`src/rtl/keypad_mov.sv`:
```
// 4x4 matrix keypad scanner with per-direction debounce and opposing-key
// conflict resolution, producing the registered u/d/l/r movement vector.

module keypad_mov_deb #(
  parameter int DEB_FRAMES = 4
) (
  input  logic sys_clk,
  input  logic RST_N,
  input  logic frame_done,
  input  logic key,
  output logic db
);
  logic [3:0] cnt;

  // Any agreeing frame restarts the count, so only a sustained change flips db.
  always_ff @(posedge sys_clk or negedge RST_N) begin
    if (!RST_N) begin
      db  <= 1'b0;
      cnt <= '0;
    end else if (frame_done) begin
      if (key == db) begin
        cnt <= '0;
      end else if (cnt == 4'(DEB_FRAMES - 1)) begin
        db  <= key;
        cnt <= '0;
      end else begin
        cnt <= cnt + 4'd1;
      end
    end
  end
endmodule

module keypad_mov #(
  parameter int SCAN_DIV   = 50000,
  parameter int DEB_FRAMES = 4,
  parameter int KEY_UP     = 4,
  parameter int KEY_DOWN   = 6,
  parameter int KEY_LEFT   = 1,
  parameter int KEY_RIGHT  = 9
) (
  input  logic       sys_clk,
  input  logic       RST_N,
  input  logic [3:0] row_in,
  output logic [3:0] col_out,
  output logic [3:0] mov,
  output logic       mov_new
);
  localparam int DW = $clog2(SCAN_DIV);
  localparam logic [3:0][3:0] KEY_MAP = {4'(KEY_UP), 4'(KEY_DOWN), 4'(KEY_LEFT), 4'(KEY_RIGHT)};

  logic [3:0]    sync1, sync2;
  logic [DW-1:0] div_cnt;
  logic [1:0]    col;
  logic [15:0]   frame, frame_next;
  logic          tick, frame_done, upd_pend;
  logic [3:0]    db, res;

  // Rows are inverted on entry so the synchronizer resets to "not pressed".
  always_ff @(posedge sys_clk or negedge RST_N) begin
    if (!RST_N) begin
      sync1 <= '0;
      sync2 <= '0;
    end else begin
      sync1 <= ~row_in;
      sync2 <= sync1;
    end
  end

  assign tick       = (div_cnt == DW'(SCAN_DIV - 1));
  assign frame_done = tick && (col == 2'd3);
  // Debounce sees the complete frame including the column-3 rows being stored now.
  assign frame_next = {sync2, frame[11:0]};

  always_ff @(posedge sys_clk or negedge RST_N) begin
    if (!RST_N) begin
      div_cnt <= '0;
      col     <= '0;
      col_out <= 4'b1110;
      frame   <= '0;
    end else begin
      div_cnt <= tick ? '0 : div_cnt + DW'(1);
      if (tick) begin
        frame[{col, 2'b00} +: 4] <= sync2;
        col     <= col + 2'd1;
        col_out <= ~(4'b0001 << (col + 2'd1));
      end
    end
  end

  genvar d;
  generate
    for (d = 0; d < 4; d++) begin : g_deb
      keypad_mov_deb #(.DEB_FRAMES(DEB_FRAMES)) u_deb (
        .sys_clk    (sys_clk),
        .RST_N      (RST_N),
        .frame_done (frame_done),
        .key        (frame_next[KEY_MAP[d]]),
        .db         (db[d])
      );
    end
  endgenerate

  // Opposing keys on one axis cancel; the two axes resolve independently.
  assign res[3:2] = (db[3] & db[2]) ? 2'b00 : db[3:2];
  assign res[1:0] = (db[1] & db[0]) ? 2'b00 : db[1:0];

  always_ff @(posedge sys_clk or negedge RST_N) begin
    if (!RST_N) begin
      upd_pend <= 1'b0;
      mov      <= '0;
      mov_new  <= 1'b0;
    end else begin
      upd_pend <= frame_done;
      mov_new  <= 1'b0;
      if (upd_pend) begin
        mov     <= res;
        mov_new <= |(res & ~mov);
      end
    end
  end
endmodule

```
`config.mk`:
```
export PLATFORM = ihp-sg13g2
export DESIGN_NAME = keypad_mov
export DESIGN_NICKNAME = d
export VERILOG_FILES = /design/src/rtl/keypad_mov.sv
export SDC_FILE = /design/constraint.sdc
export NUM_CORES = 1
export LEC_CHECK = 0
export ABC_AREA = 1
export BUFFER_PORTS_ARGS = -buffer_cell sg13g2_buf_4
export CAP_MARGIN = 30
export CORE_UTILIZATION = 50
export DETAILED_ROUTE_END_ITERATION = 12
export PLACE_DENSITY = 0.68
export SYNTH_ARGS = -nofsm -noshare
export SYNTH_HDL_FRONTEND = slang
export SYNTH_SLANG_ARGS = --single-unit
```
`constraint.sdc`:
```
create_clock -name sys_clk -period 4.1 [get_ports sys_clk]
set_input_delay 0.205 -clock sys_clk [delete_from_list [all_inputs] [get_ports sys_clk]]
set_output_delay 0.205 -clock sys_clk [all_outputs]
set_load 0.02 [all_outputs]
```
`ihp-sg13g2_excerpts/config.mk`:
```
# Excerpt of ihp-sg13g2/config.mk
# The design's config.mk overrides what is set with ?=.
export DONT_USE_CELLS += \
sg13g2_lgcp_1 \
sg13g2_sighold \
sg13g2_slgcp_1 \
sg13g2_dfrbp_2
export CORE_MARGIN ?= 17.5
export PLACE_DENSITY ?= 0.65
export MIN_ROUTING_LAYER    ?= Metal2
export MAX_ROUTING_LAYER    ?= Metal5
```
`ihp-sg13g2_excerpts/tech.lef`:
```
# Excerpt of ihp-sg13g2/lef/sg13g2_tech.lef
LAYER Metal2
  TYPE ROUTING ;
  DIRECTION VERTICAL ;
  PITCH 0.48 ;
  WIDTH 0.20 ;
END Metal2
LAYER Metal3
  TYPE ROUTING ;
  DIRECTION HORIZONTAL ;
  PITCH 0.42 ;
  WIDTH 0.20 ;
END Metal3
LAYER Metal4
  TYPE ROUTING ;
  DIRECTION VERTICAL ;
  PITCH 0.48 ;
  WIDTH 0.20 ;
END Metal4
LAYER Metal5
  TYPE ROUTING ;
  DIRECTION HORIZONTAL ;
  PITCH 0.42 ;
  WIDTH 0.20 ;
END Metal5
# Excerpt of ihp-sg13g2/lef/sg13g2_stdcell.lef
SITE CoreSite
  CLASS CORE ;
  SIZE 0.48 BY 3.78 ;
END CoreSite
```
`ihp-sg13g2_excerpts/setRC.tcl`:
```
# Excerpt of ihp-sg13g2/setRC.tcl
# Resistance in kohm and capacitance in pF, per um of wire. Final timing uses extracted values instead.
set_layer_rc -layer Metal2 -resistance 2.53519E-03 -capacitance 1.69121E-04
set_layer_rc -layer Metal3 -resistance 1.54329E-03 -capacitance 1.82832E-04
set_layer_rc -layer Metal4 -resistance 6.31424E-04 -capacitance 1.66454E-04
set_layer_rc -layer Metal5 -resistance 6.84051E-04 -capacitance 8.57431E-05
set_wire_rc -signal -resistance 2.07259E-03 -capacitance 1.73072E-04
set_wire_rc -clock -resistance 2.48603E-03 -capacitance 1.44812E-04
```
`ihp-sg13g2_excerpts/cells.lib`:
```
/* An excerpt, not the whole library; the values are those that the flow read. It holds, for a
   selection of cell families, the type with the most instances after synthesis (run 1). Some cells
   of the worst setup path after synthesis (run 1) are included. Some of that path's arcs have their
   delay table, in full. The other tables are samples, cut to their first index points. Other cells,
   attributes and tables are omitted. */
/* ihp-sg13g2/lib/sg13g2_stdcell_typ_1p20V_25C.lib */
library (sg13g2_stdcell_typ_1p20V_25C) {
  delay_model : table_lookup;
  capacitive_load_unit (1,pf);
  leakage_power_unit : "1pW";
  time_unit : "1ns";
  voltage_unit : "1V";
  nom_temperature : 25;
  nom_voltage : 1.2;
  operating_conditions (sg13g2_stdcell_typ_1p20V_25C) {
    process : 1;
    temperature : 25;
    voltage : 1.2;
  }
  lu_table_template (TIMING_DELAY_7x7ds1) {
    variable_1 : input_net_transition;
    variable_2 : total_output_net_capacitance;
  }
  power_lut_template (passive_POWER_7x1ds1) {
    variable_1 : input_transition_time;
  }
  cell (sg13g2_dfrbpq_1) {
    area : 48.9888;
    cell_leakage_power : 510.516;
    pin (Q) {
      direction : "output";
      function : "IQ";
    }
    pin (CLK) {
      direction : "input";
      capacitance : 0.00276968;
      internal_power () {
        rise_power (passive_POWER_7x1ds1) {
          index_1 ("0.0186, 0.0966");
          values ( \
            "0.0110468, 0.0106605" \
          );
        }
      }
    }
    pin (D) {
      direction : "input";
      capacitance : 0.00141962;
    }
    pin (RESET_B) {
      direction : "input";
      capacitance : 0.00508666;
    }
    ff (IQ,IQN) {
      clear : "RESET_B'";
      clocked_on : "CLK";
      next_state : "D";
    }
  }
  cell (sg13g2_inv_1) {
    area : 5.4432;
    cell_leakage_power : 63.0032;
    pin (Y) {
      direction : "output";
      function : "!(A)";
    }
    pin (A) {
      direction : "input";
      capacitance : 0.00286745;
    }
  }
  cell (sg13g2_nand2_1) {
    area : 7.2576;
    cell_leakage_power : 81.2456;
    pin (Y) {
      direction : "output";
      function : "!(A*B)";
    }
    pin (A) {
      direction : "input";
      capacitance : 0.00288593;
    }
    pin (B) {
      direction : "input";
      capacitance : 0.00297812;
    }
  }
  cell (sg13g2_nand4_1) {
    area : 10.8864;
    pin (Y) {
      direction : "output";
      function : "!(A*B*C*D)";
      timing () {
        related_pin : "A";
        timing_sense : negative_unate;
        timing_type : combinational;
        cell_fall (TIMING_DELAY_7x7ds1) {
          index_1 ("0.0186, 0.0966, 0.174, 0.3294, 0.6408, 1.263, 2.5074");
          index_2 ("0.001, 0.0234, 0.039, 0.0648, 0.108, 0.18, 0.3");
          values ( \
            "0.0571422, 0.23621, 0.358715, 0.560983, 0.899797, 1.46363, 2.40448", \
            "0.0832838, 0.269501, 0.392465, 0.595222, 0.934148, 1.49842, 2.43911", \
            "0.101703, 0.302745, 0.426483, 0.629321, 0.968394, 1.53301, 2.47339", \
            "0.128065, 0.362824, 0.492718, 0.69756, 1.03638, 1.60097, 2.54196", \
            "0.166688, 0.458366, 0.607765, 0.829731, 1.17673, 1.74079, 2.68016", \
            "0.222943, 0.598115, 0.783269, 1.04512, 1.43144, 2.02012, 2.9652", \
            "0.306275, 0.798252, 1.03454, 1.36326, 1.83016, 2.50546, 3.51282" \
          );
        }
      }
    }
    pin (A) {
      direction : "input";
      capacitance : 0.00287103;
    }
    pin (B) {
      direction : "input";
      capacitance : 0.00301034;
    }
    pin (C) {
      direction : "input";
      capacitance : 0.00302907;
    }
    pin (D) {
      direction : "input";
      capacitance : 0.00299934;
    }
  }
  cell (sg13g2_nor2_1) {
    area : 7.2576;
    cell_leakage_power : 82.9235;
    pin (Y) {
      direction : "output";
      function : "!(A+B)";
    }
    pin (A) {
      direction : "input";
      capacitance : 0.00304068;
    }
    pin (B) {
      direction : "input";
      capacitance : 0.00291906;
    }
  }
  cell (sg13g2_nor2b_2) {
    area : 12.7008;
    pin (Y) {
      direction : "output";
      function : "!(A+!B_N)";
      timing () {
        related_pin : "B_N";
        timing_sense : positive_unate;
        timing_type : combinational;
        cell_rise (TIMING_DELAY_7x7ds1) {
          index_1 ("0.0186, 0.0966, 0.174, 0.3294, 0.6408, 1.263, 2.5074");
          index_2 ("0.001, 0.0468, 0.078, 0.1296, 0.216, 0.36, 0.6");
          values ( \
            "0.0785573, 0.213982, 0.30378, 0.452294, 0.700361, 1.11411, 1.80351", \
            "0.116584, 0.252127, 0.34221, 0.490906, 0.739416, 1.15316, 1.84362", \
            "0.14183, 0.278166, 0.368214, 0.51686, 0.765546, 1.17908, 1.86885", \
            "0.178896, 0.316831, 0.406917, 0.555457, 0.803968, 1.21797, 1.90772", \
            "0.230183, 0.372619, 0.462722, 0.611102, 0.859727, 1.27363, 1.96328", \
            "0.299348, 0.451771, 0.541562, 0.690273, 0.938432, 1.35275, 2.04218", \
            "0.39223, 0.563752, 0.653312, 0.801278, 1.05065, 1.46385, 2.15312" \
          );
        }
      }
    }
    pin (A) {
      direction : "input";
      capacitance : 0.00567165;
    }
    pin (B_N) {
      direction : "input";
      capacitance : 0.00268047;
    }
  }
}
```
---- After elaboration in Yosys (flattened, before gate mapping) ----
Index checks and enable logic that the tools add are counted.
word-level totals
  logic and storage cells ................. 66
  bits of input ports ..................... 6
  output and inout bits ................... 9
  flip-flop bits (word level) ............. 72
operators by class
  eq/ne operators ......................... 10
  $add $sub $neg .......................... 7
  bitwise gates (word level) .............. 10
  reduce and logical (&&, ||, !) cells .... 6
  shifts and indexed selects .............. 3
  muxes and demuxes ....................... 13
operators by type and width
  cell                    number
  $mux 4                  8
  $add 16x1->16 const B   1
  $add 4x1->4 const B     4
  $bwmux 16               1
  $eq 16x16->1 const B    1
  $eq 4x2->1 const B      4
  $mux 16                 1
  $shift 4x6->16 const A  1
  $shiftx 4x6->16         1
  $not 4->4               3
  $reduce_and 3->1        4
  $neg 4->6               1
  $and 4x4->4             1
  $eq 1x1->1              4
  $mux 2                  2
  $not 1->1               4
  $reduce_or 4->1         1
  $shl 1x2->4 const A     1
  $add 2x1->2 const B     1
  $and 1x1->1             2
  $eq 2x2->1 const B      1
  $logic_and 1x1->1       1
  $mux 1                  1

---- Logic depth before layout (Yosys ltp) ----
Gate-level depths: netlist (run 1).
  word-level depth ........................ 5
  mapped depth ............................ 10
  gate-level depth less buffers ........... 9

---- Cells and area by module ----
From an unflattened synthesis (run 1), not the netlist that was laid out.
unflattened totals
  cell total of the unflattened synthesis .. 296
  area total of the unflattened synthesis .. 4864.4 um^2
by module, submodules not included
  module          instances  sequential area each (um^2)  cells an instance  area an instance (um^2)
  keypad_mov      1          1861.6                       152                2875.8
  keypad_mov_deb  4          244.9                        36                 497.1

---- Worst setup path after synthesis (run 1) ----
Ideal clock, no wire load.
  kind .................................... register -> register
  start point ............................. reg div_cnt[0]
  end point ............................... reg div_cnt[15]
  buffers on the path ..................... 0
  cell stages (with the launch flop) ...... 10
  period minus slack after synthesis ...... 1.429 ns
  setup time .............................. 0.119 ns
  slack ................................... 2.671 ns
  arrival ................................. 1.310 ns
  path through ............................ dfrbpq_1 > nand2_2 > nor3_2 > nand4_1 > nor3_2 > nand3_1 > nor3_2 > nand2_2 > nand2b_2 > nor2b_2
on the way
  longest elaborated chain between the ends .. 2
  elaborated cells on any way between the ends .. 3
RTL lines
  element                                               RTL line  RTL
  start, declared                                       52        logic [DW-1:0] div_cnt;
  start signal, assigned                                81        div_cnt <= tick ? '0 : div_cnt + DW'(1);
  $add 16x1->16 / $eq 16x16->1 (equally long branches)  81, 69
  $mux 16 (*)                                           81
Mark *: on every way between the ends. The rest lies on a longest branch, timed or not.
A chain may end at the register's enable or synchronous reset.

---- Worst setup path in the final report (run 1) ----
Same ends and word-level chain as after synthesis.

---- The excerpt's cells in the synthesized netlist (run 1) ----
cells by type
  cell                           number  total area (um^2)
  dfrbpq_1                       58      2841.4
  inv_1                          43      234.1
  nor2_1                         28      203.2
  nand2_1                        24      174.2
  nand4_1                        3       32.7
  nor2b_2                        1       12.7
  types not in the excerpt (18)  109     1141.3
  total                          266     4639.4

---- Cell delays on the worst setup path before layout (run 1) ----
Ideal clock, no wire load.
launch
  kind .................................... register -> register
  launch clock arrival .................... 0.0000 ns
arc by arc
  cell      pins    edges       input slew (ns)  output load (pF)  cell delay (ns)
  dfrbpq_1  CLK->Q  rise->rise  0.0000           0.0144            0.1864
  nand2_2   A->Y    rise->fall  0.0686           0.0136            0.0726
  nor3_2    C->Y    fall->rise  0.0600           0.0177            0.1352
  nand4_1   A->Y    rise->fall  0.1491           0.0161            0.2283
  nor3_2    C->Y    fall->rise  0.2193           0.0140            0.1579
  nand3_1   A->Y    rise->fall  0.1484           0.0159            0.1867
  nor3_2    C->Y    fall->rise  0.1663           0.0146            0.1500
  nand2_2   A->Y    rise->fall  0.1445           0.0084            0.0779
  nand2b_2  B->Y    fall->rise  0.0581           0.0027            0.0325
  nor2b_2   B_N->Y  rise->rise  0.0248           0.0014            0.0828
at the end point
  arrival ................................. 1.3102 ns
  data required time ...................... 3.9809 ns
  slack ................................... 2.6706 ns

==> metrics.txt, run 1 <==
worst hold path class=input port to async pin; Tmin final=roughly 1700 ps; total gr overflow=0; share of layout cells above drive strength 1=12.1%; I/O pin count=15; CTS tree=done; FF+latch count, synth=58; Critical path buffers and inverters=0; Sum Neg Setup Slack=0 ps; Max H-tree Level=4; WL/cell=20.2 um; CTS sink count=just under 60; failing checks=fanout limit; Worst EP required=4310 ps; share of the synthesized area in the top cell type=between 60% and 70%; Site Rows=25; Crit path top cell by count=nor3_2; LEAKAGE=263 nW; relative slew slack=89.7%; RD Place Congestion=between 0.4 and 0.5; clock power share=37.1%; Period Utilization, post-route=between 40 and 50%; DR vias/cell=approximately 5.8; die height=approximately 130 um; Max Cap Viol=0; die area=17200 um^2; overall global routing resource usage=about 5.7%; final setup vio count=0; Die X=about 130 um; Skew-Pair Late Insertion Delay=~330 ps; Crit Path Category=flop to flop; combinational share of power=1.0%; Final HPWL DP=between 4 and 5 mm; tap cells=0; root buffer cell=buf_4; Port Buffers=13; Synth Area per Inst=17.4 um^2; Multi-input gate area=approximately 1500 um^2; Pint=0.00106 W; vias in the first global route=roughly 1900; CP endpoint kind=flop; Post-DP Area=about 4900 um^2; P_sw=0.000167 W; # fillers=~470; CP Max Fanout=6; Worst path max stage delay=roughly 270 ps; ant diodes=0; DRC=0; Post-CTS Setup Bufs=0; FF/Latch Area=roughly 2800 um^2; first-iteration detailed-routing DRC count=77; largest net degree at the start of global routing=17; critical path arrival=approximately 1900 ps; final WL=6.34 mm; Flop pwr share=between 60% and 70%; pins over their fanout limit=1; power per standard cell area=between 200 and 250 nW/um^2; Crit-path slowest cell=nand4_1; final hold violations=0; design area=roughly 5400 um^2; Initial Util=roughly half; Max Fclk=about 600 MHz; status=complete, but fails checks; DR pass1 iterations=4; Nets=between 300 and 400; Worst setup SP type=flop; WHS=approximately 81 ps; Core ar.=approximately 9100 um^2; pin slew with the least headroom to its limit=roughly 260 ps; peak supply drop=2060 uV; cell area after synthesis=4640 um^2; Synth area leader=dfrbpq_1; CTS Buf Count=17; global-route wire length before repair=10.8 mm; Layout Skew=between 4 and 5 ps; Switching Share=between 10% and 20%; dominant cells by area after synthesis=dfrbpq_1, inv_1, nor2_1; Final ANT Viol Nets=0; Pwr Total=0.00123 W; initial antenna violation count=0; syn_nets=between 200 and 300; worst-path cell chain=nand2_2 -> nor3_2 -> nand4_1 -> nor3_2 -> nand3_1 -> nor3_2 -> nand2_2 -> nand2b_2 -> nor2b_2; Area Overhead vs Synth=15.6%; CTS Buffer Depth=2; via count=between 1500 and 2000; CTS clk-pin slew, worst paths=30 ps; post-synthesis sequential area ratio=roughly three fifths; RSZ-0062 raised after global routing=false; Cells after Synth=~270; Final Max Tran Viols=0; family with the most delay on the worst path=simple AND/OR/NAND/NOR gates; post-synth cell types=24; Ys Warns=1
-- cell usage in the layout (no fill, tap or decap), drive strengths merged, types with 8 or more instances in the layout --
| cell | instances |
|---|---|
| a21oi | 21 |
| buf | 42 |
| dfrbpq | 58 |
| inv | 49 |
| nand2 | 26 |
| nand3 | 16 |
| nor2 | 28 |
| nor3 | 17 |
| o21ai | 16 |
| xnor2 | 8 |
-- layout make-up --
type,instances,area share (%)
sequential,58,53.0
multi-input combinational,162,28.7
clock buffer,17,7.30
timing repair buffer,28,6.05
inverter,43,4.36
clock inverter,6,0.609
-- flip-flops by register name, summed over array words and instances, names as in the netlist --
register / count
div_cnt: 16
sync2: 3
sync1: 3
g_deb.u_deb.cnt: 16
col_out: 4
mov: 4
g_deb.u_deb.db: 4
frame: 4
mov_new: 1
upd_pend: 1
col: 2
-- through the flow --
step | cells | setup slack (ps) | util [%]
global placement | 288 | 2450 | 53.9
finish | 314 | 2430 | 59.1
global route | 314 | 2240 | 59.1
detailed placement | 288 | 2440 | 53.9
floorplan | 266 | 2670 | -
CTS | 314 | 2420 | 59.1
-- cell families (layout without fill, tap and decap cells) --
| kind of cell | count (synthesis) | after routing | synth area share, % |
|---|---|---|---|
| xor gates and xnor gates | 15 | 15 | 4.69 |
| muxes | 2 | 2 | 0.782 |
| DFF | 58 | 58 | 61.2 |
| AOI/OAI and AO/OA | 38 | 38 | 7.51 |
| and+or+nand+nor | 107 | 107 | 20.2 |
| buffers and inverters | 46 | 94 | 5.55 |
-- Yosys cell counts --
cell type  number
buf_2           1
nand2b_2        1
o21ai_1        16
nand2_1        24
nor2b_1         4
xor2_1          7
nand2b_1        2
nor3_2          4
a21oi_1        21
nand3b_1        1
inv_1          43
and2_1          2
mux2_1          2
xnor2_1         8
nand2_2         2
nor2b_2         1
buf_1           2
nor2_1         28
nand3_1        16
dfrbpq_1       58
nor3_1         13
a21o_1          1
nand4_1         3
nor4_1          6
-- power groups by stage --
stage | combinational (W) | clock, W | sequential (W)
3_3_place_gp | 0.0000110 | 0 | 0.000770
3_5_place_dp | 0.0000113 | 0 | 0.000770
5_1_grt | 0.0000143 | 0.000494 | 0.000762
2_1_floorplan | 0.000000373 | 0 | 0.000770
4_1_cts | 0.0000132 | 0.000467 | 0.000762
6_report | 0.0000126 | 0.000456 | 0.000763
-- path summary, 6_finish.rpt --
| check | start | endpoint | slack (ps) | cells past startpoint |
|---|---|---|---|---|
| worst max-delay path | div_cnt[0] | div_cnt[15] | 2430 | 9 |
| worst min-delay path | RST_N | sync2[0] | 80 | 1 |
| worst max register to register | div_cnt[0] | div_cnt[15] | 2430 | 9 |
| worst min register to register | sync1[2] | sync2[2] | 190 | 0 |
| max in group asynchronous | RST_N | div_cnt[13] | 3520 | 3 |
| min in group sys_clk | sync1[2] | sync2[2] | 190 | 0 |
-- metal layers --
metal   routed length, um  vias to the layer above  global-route usage [%]
Metal3               2750                       23                    8.91
Metal2               3510                      789                    14.6
Metal4                 77                        0                       0
Metal5                  0                        -                       0
Metal1                  -                     1005                       -
-- what timing repair did --
action                                 CTS  global route
endpoints found under the hold margin    3             0
hold buffers                             3             0
resized for setup                        0             0
Power figures use the tool's default switching activity.
==> inputs of run 2 (changes only) <==
==> constraint.sdc (replaced) <==
create_clock -name sys_clk -period 1.6 [get_ports sys_clk]
set_input_delay 0.08 -clock sys_clk [delete_from_list [all_inputs] [get_ports sys_clk]]
set_output_delay 0.08 -clock sys_clk [all_outputs]
set_load 0.02 [all_outputs]
==> metrics.txt, run 2 (synthesis gave the netlist of run 1 again) <==
root buffer cell=buf_4; worst hold path class=flop to flop; RSZ-0062 raised after global routing=false; WL/cell=19.3 um (-4.2%); most common cell after layout, fill and taps aside=dfrbpq_1; Tmin final=1400 ps (-271 ps); ant diodes=0 (unchanged); Area Overhead vs Synth=17.7%; CP endpoint kind=flop; Worst Min Path Start=sync1[2]; DR pass1 iterations=4 (unchanged); RD Place Congestion=0.467 (-0.34%); Die X=131 um (unchanged); relative slew slack=91.3% (+1.5 points); pin slew with the least headroom to its limit=219 ps (-38.3 ps); post-CTS sizing=0 (unchanged); initial antenna violation count=0 (unchanged); Final ANT Viol Nets=0 (unchanged); Largest regs=div_cnt: 16 flops, g_deb.u_deb.cnt: 16 flops; design area=5460 um^2 (+1.8%); overall global routing resource usage=5.69% (-0.012 points); final setup vio count=0 (unchanged); Skew-Pair Late Insertion Delay=330 ps (about the same); Period Utilization, post-route=87.7% (+47 points); # fillers=473 (+0.85%); launch point of the critical path=div_cnt[0]; Initial Util=51.1% (unchanged); Worst setup SP type=flop; critical path arrival=1610 ps (-270 ps); CTS Buf Count=17 (unchanged); worst r2r path cells=9 (unchanged); Final HPWL DP=4.68 mm (+0.31%); via count=1835 (+0.99%); CTS sink count=58 (unchanged); commonest cells after routing, fill and taps aside=dfrbpq_1, inv_1, nor2_1; Final Max Tran Viols=0 (unchanged); tap cells=0 (unchanged); R2R Path Start=div_cnt[0]; CTS tree=done; LEAKAGE=256 nW (-2.8%); die area=17200 um^2 (unchanged); Post-CTS Setup Bufs=0 (unchanged); peak supply drop=4110 uV (+99%); share of layout cells above drive strength 1=11.7% (-0.45 points); Crit Path Category=flop to flop; pins over their fanout limit=1 (unchanged); worst hold path depth=0; Port Buffers=13 (unchanged); Nets=328 (+3.8%); CTS clk-pin slew, worst paths=30 ps (about the same); Max Cap Viol=0 (unchanged); vias in the first global route=1914 (+3.1%); global-route wire length before repair=10.9 mm (+1.4%); failing checks=fanout limit; I/O pin count=15 (unchanged); Worst EP required=1810 ps (-2500 ps); Site Rows=25 (unchanged); WHS=193 ps (+112 ps); die height=131 um (unchanged); final hold violations=0 (unchanged); DR vias/cell=5.63 (-2.7%); R2R Setup Slk=200 ps (-2230 ps); final WL=6.30 mm (-0.52%); largest net degree at the start of global routing=17 (unchanged); Max Fclk=713 MHz (+19%); Sum Neg Setup Slack=0 ps (unchanged); first-iteration detailed-routing DRC count=79 (+2.6%); status=complete, but fails checks; Core ar.=9070 um^2 (unchanged); Hold Buf Count CTS=4 (+1); Post-DP Area=4970 um^2 (+1.6%); CTS Buffer Depth=2 (unchanged); CP Max Fanout=6 (unchanged); total gr overflow=0 (unchanged); Max H-tree Level=4 (unchanged); DRC=0 (unchanged); power per standard cell area=579 nW/um^2 (+150%); Layout Skew=6.81 ps (+2.30 ps)
run 2: final cells by class:
type	count	area, um^2	share of cell area (%)
sequential	58	2840	52.0
multi-input combinational	162	1540	28.2
clock buffer	17	392	7.18
inverter	43	234	4.29
clock inverter	6	32.7	0.598
timing repair buffer	40	421	7.71
run 2: worst paths after layout:
path | endpoint
worst max register to register | div_cnt[15]
worst max-delay path | div_cnt[15]
worst min register to register | sync2[2]
min in group asynchronous | sync2[2]
max in group asynchronous | div_cnt[13]
worst min-delay path | sync2[2]
run 2: worst max-delay path: stages, from the launching register on:
cell      delay [ps]
dfrbpq_1         210
nand2_2           90
nor3_2           180
nand4_1          180
nor3_2           110
nand3_1          130
nor3_2           170
nand2_2           90
nand2b_2          40
nor2b_2           90
run 2: per-layer routing:
metal	GRT usage [%]	wire length [um]	vias to the layer above
Metal4	0	113	0
Metal5	0	0	-
Metal3	8.81	2740	24
Metal1	-	-	1031
Metal2	14.7	3450	780
run 2: stage by stage:
stage                     std cells  setup WS (ps)  utilization (%)  total power [W]
after floorplan                 266            171                -          0.00197
after global placement          299            233             54.8          0.00200
after detailed placement        299            201             54.8          0.00200
after CTS                       326            169             60.2          0.00319
after global routing            326           2.97             60.2          0.00326
final                           326            197             60.2          0.00316
run 2: where the power goes:
group          switching (W)  internal, W  total [W]
combinational      0.0000210    0.0000145  0.0000356
sequential       0.000000877      0.00195    0.00195
clock               0.000413     0.000762    0.00118
total               0.000435      0.00273    0.00316
==> inputs of run 3 (changes only) <==
==> constraint.sdc (replaced) <==
create_clock -name sys_clk -period 1.6 [get_ports sys_clk]
set_input_delay 0.32 -clock sys_clk [delete_from_list [all_inputs] [get_ports sys_clk]]
set_output_delay 0.32 -clock sys_clk [all_outputs]
set_load 0.02 [all_outputs]
==> metrics.txt, run 3 (synthesis gave the netlist of run 1 again) <==
LEAKAGE=261 nW (+1.9%); final hold violations=0 (unchanged); Crit-path slowest cell=dfrbpq_1; commonest cells after routing, fill and taps aside=dfrbpq_1, inv_1, nor2_1; root buffer cell=buf_4; Core ar.=9070 um^2 (unchanged); Max Fclk=717 MHz (+0.61%); pins over their fanout limit=1 (unchanged); r2r endpoint=div_cnt[15]; Max Cap Viol=0 (unchanged); largest net degree at the start of global routing=17 (unchanged); Nets=325 (-0.91%); CTS tree=done; DRC=0 (unchanged); Sum Neg Setup Slack=0 ps (unchanged); Max H-tree Level=4 (unchanged); Largest regs=div_cnt: 16 flops, g_deb.u_deb.cnt: 16 flops; vias in the first global route=1881 (-1.7%); P_sw=0.000438 W (+0.74%); Port Buffers=13 (unchanged); Initial Util=51.1% (unchanged); Worst setup SP type=flop; ant diodes=0 (unchanged); Final Max Tran Viols=0 (unchanged); die area=17200 um^2 (unchanged); total gr overflow=0 (unchanged); most common cell after layout, fill and taps aside=dfrbpq_1; CTS Buffer Depth=2 (unchanged); Post-CTS Setup Bufs=0 (unchanged); share of layout cells above drive strength 1=12.1% (+0.42 points); power per standard cell area=585 nW/um^2 (+1.0%); status=complete, but fails checks; launch point of the critical path=div_cnt[0]; failing checks=fanout limit; Worst path max stage delay=210 ps (about the same); pin slew with the least headroom to its limit=217 ps (-2.39 ps); worst hold path depth=2 (+2); final core occ=59.6% (-0.62 points); Layout Skew=5.30 ps (-1.51 ps); critical path arrival=1610 ps (about the same); Worst Slack Setup Final=205 ps (+8.46 ps); Final ANT Viol Nets=0 (unchanged); Flop pwr share=61.8% (about the same); Layout Cells excl Fill=323 (-0.92%); I/O pin count=15 (unchanged); Area Overhead vs Synth=16.5%; tap cells=0 (unchanged); Site Rows=25 (unchanged); RSZ-0062 raised after global routing=false; Die X=131 um (unchanged); final WL=6.15 mm (-2.5%); WHS=109 ps (-84.0 ps); worst-path cell chain=nand2_2 -> nor3_2 -> nand4_1 -> nor3_2 -> nand3_1 -> nor3_2 -> nand2_2 -> nand2b_2 -> nor2b_2; placed instance count=300 (+0.33%); first-iteration detailed-routing DRC count=73 (-7.6%); DR pass1 iterations=4 (unchanged); Pint=0.00273 W (-0.17%); overall global routing resource usage=5.55% (-0.13 points); CP Max Fanout=6 (unchanged); CP endpoint kind=flop; CTS clk-pin slew, worst paths=30 ps (about the same); R2R Setup Slk=210 ps (about the same); Period Utilization, post-route=87.2% (-0.53 points); clock power share=37.3% (+0.2 points); die height=131 um (unchanged); RD Place Congestion=0.464 (-0.51%); Crit path top cell by count=nor3_2; Worst EP required=1810 ps (about the same); Critical path buffers and inverters=0 (unchanged); DR vias/cell=5.57 (-1.1%); combinational share of power=1.0% (about the same); relative slew slack=91.4% (+0.095 points); final setup vio count=0 (unchanged); Tmin final=1390 ps (-8.46 ps); Crit Path Category=flop to flop; Skew-Pair Late Insertion Delay=330 ps (about the same); dpl ws=209 ps (+8.38 ps); worst r2r path cells=9 (unchanged); initial antenna violation count=0 (unchanged); Final HPWL DP=4.59 mm (-2.0%); CTS Buf Count=17 (unchanged); WL/cell=19.0 um (-1.6%); CTS sink count=58 (unchanged); Switching Share=13.8% (+0.11 points); R2R Path Start=div_cnt[0]; family with the most delay on the worst path=simple AND/OR/NAND/NOR gates; Hold Path Sink=sync1[1]; peak supply drop=6250 uV (+52%); worst hold path class=input port to flop; global-route wire length before repair=10.5 mm (-4.1%); Worst Min Path Start=row_in[1]; via count=1798 (-2.0%)
## run 3: layout make-up
class	count	area, um^2
fillers	464	3670
flip-flops and latches	58	2840
multi-input cells	162	1540
clock buffers	17	392
repair buffers	37	365
inverters	43	234
clock inverters	6	32.7
## run 3: layer usage
metal | wire length, um | vias to the layer above | track usage [%]
Metal2 | 3300 | 761 | 13.9
Metal5 | 0 | - | 0
Metal4 | 77 | 0 | 0
Metal1 | - | 1025 | -
Metal3 | 2770 | 12 | 8.95
## run 3: repair_timing
action,CTS,global route
hold buffers,0,0
gates resized for setup,0,1
endpoints found under the setup margin,0,2
## run 3: through the flow
| stage | total power (W) | instance area (um^2) |
|---|---|---|
| global route | 0.00325 | 5410 |
| global placement | 0.00200 | 4980 |
| finish | 0.00316 | 5410 |
| detailed placement | 0.00200 | 4980 |
| CTS | 0.00319 | 5400 |
| floorplan | 0.00197 | 4640 |
## run 3: worst max-delay path by stage
stage               cells after the start  slack (ps)                    end
floorplan                               9         170            div_cnt[15]
global placement                        9         210  g_deb[3].u_deb.cnt[2]
detailed placement                      9         210  g_deb[3].u_deb.cnt[2]
CTS                                     9         190  g_deb[3].u_deb.cnt[2]
global route                           10           5  g_deb[2].u_deb.cnt[1]
finish                                  9         210            div_cnt[15]
## run 3: power groups by stage
| stage | combinational, W | sequential (W) | clock [W] |
|---|---|---|---|
| 6_report | 0.0000302 | 0.00195 | 0.00118 |
| 5_1_grt | 0.0000342 | 0.00195 | 0.00127 |
| 4_1_cts | 0.0000309 | 0.00195 | 0.00121 |
| 3_5_place_dp | 0.0000309 | 0.00197 | 0 |
| 3_3_place_gp | 0.0000301 | 0.00197 | 0 |
| 2_1_floorplan | 0.000000921 | 0.00197 | 0 |
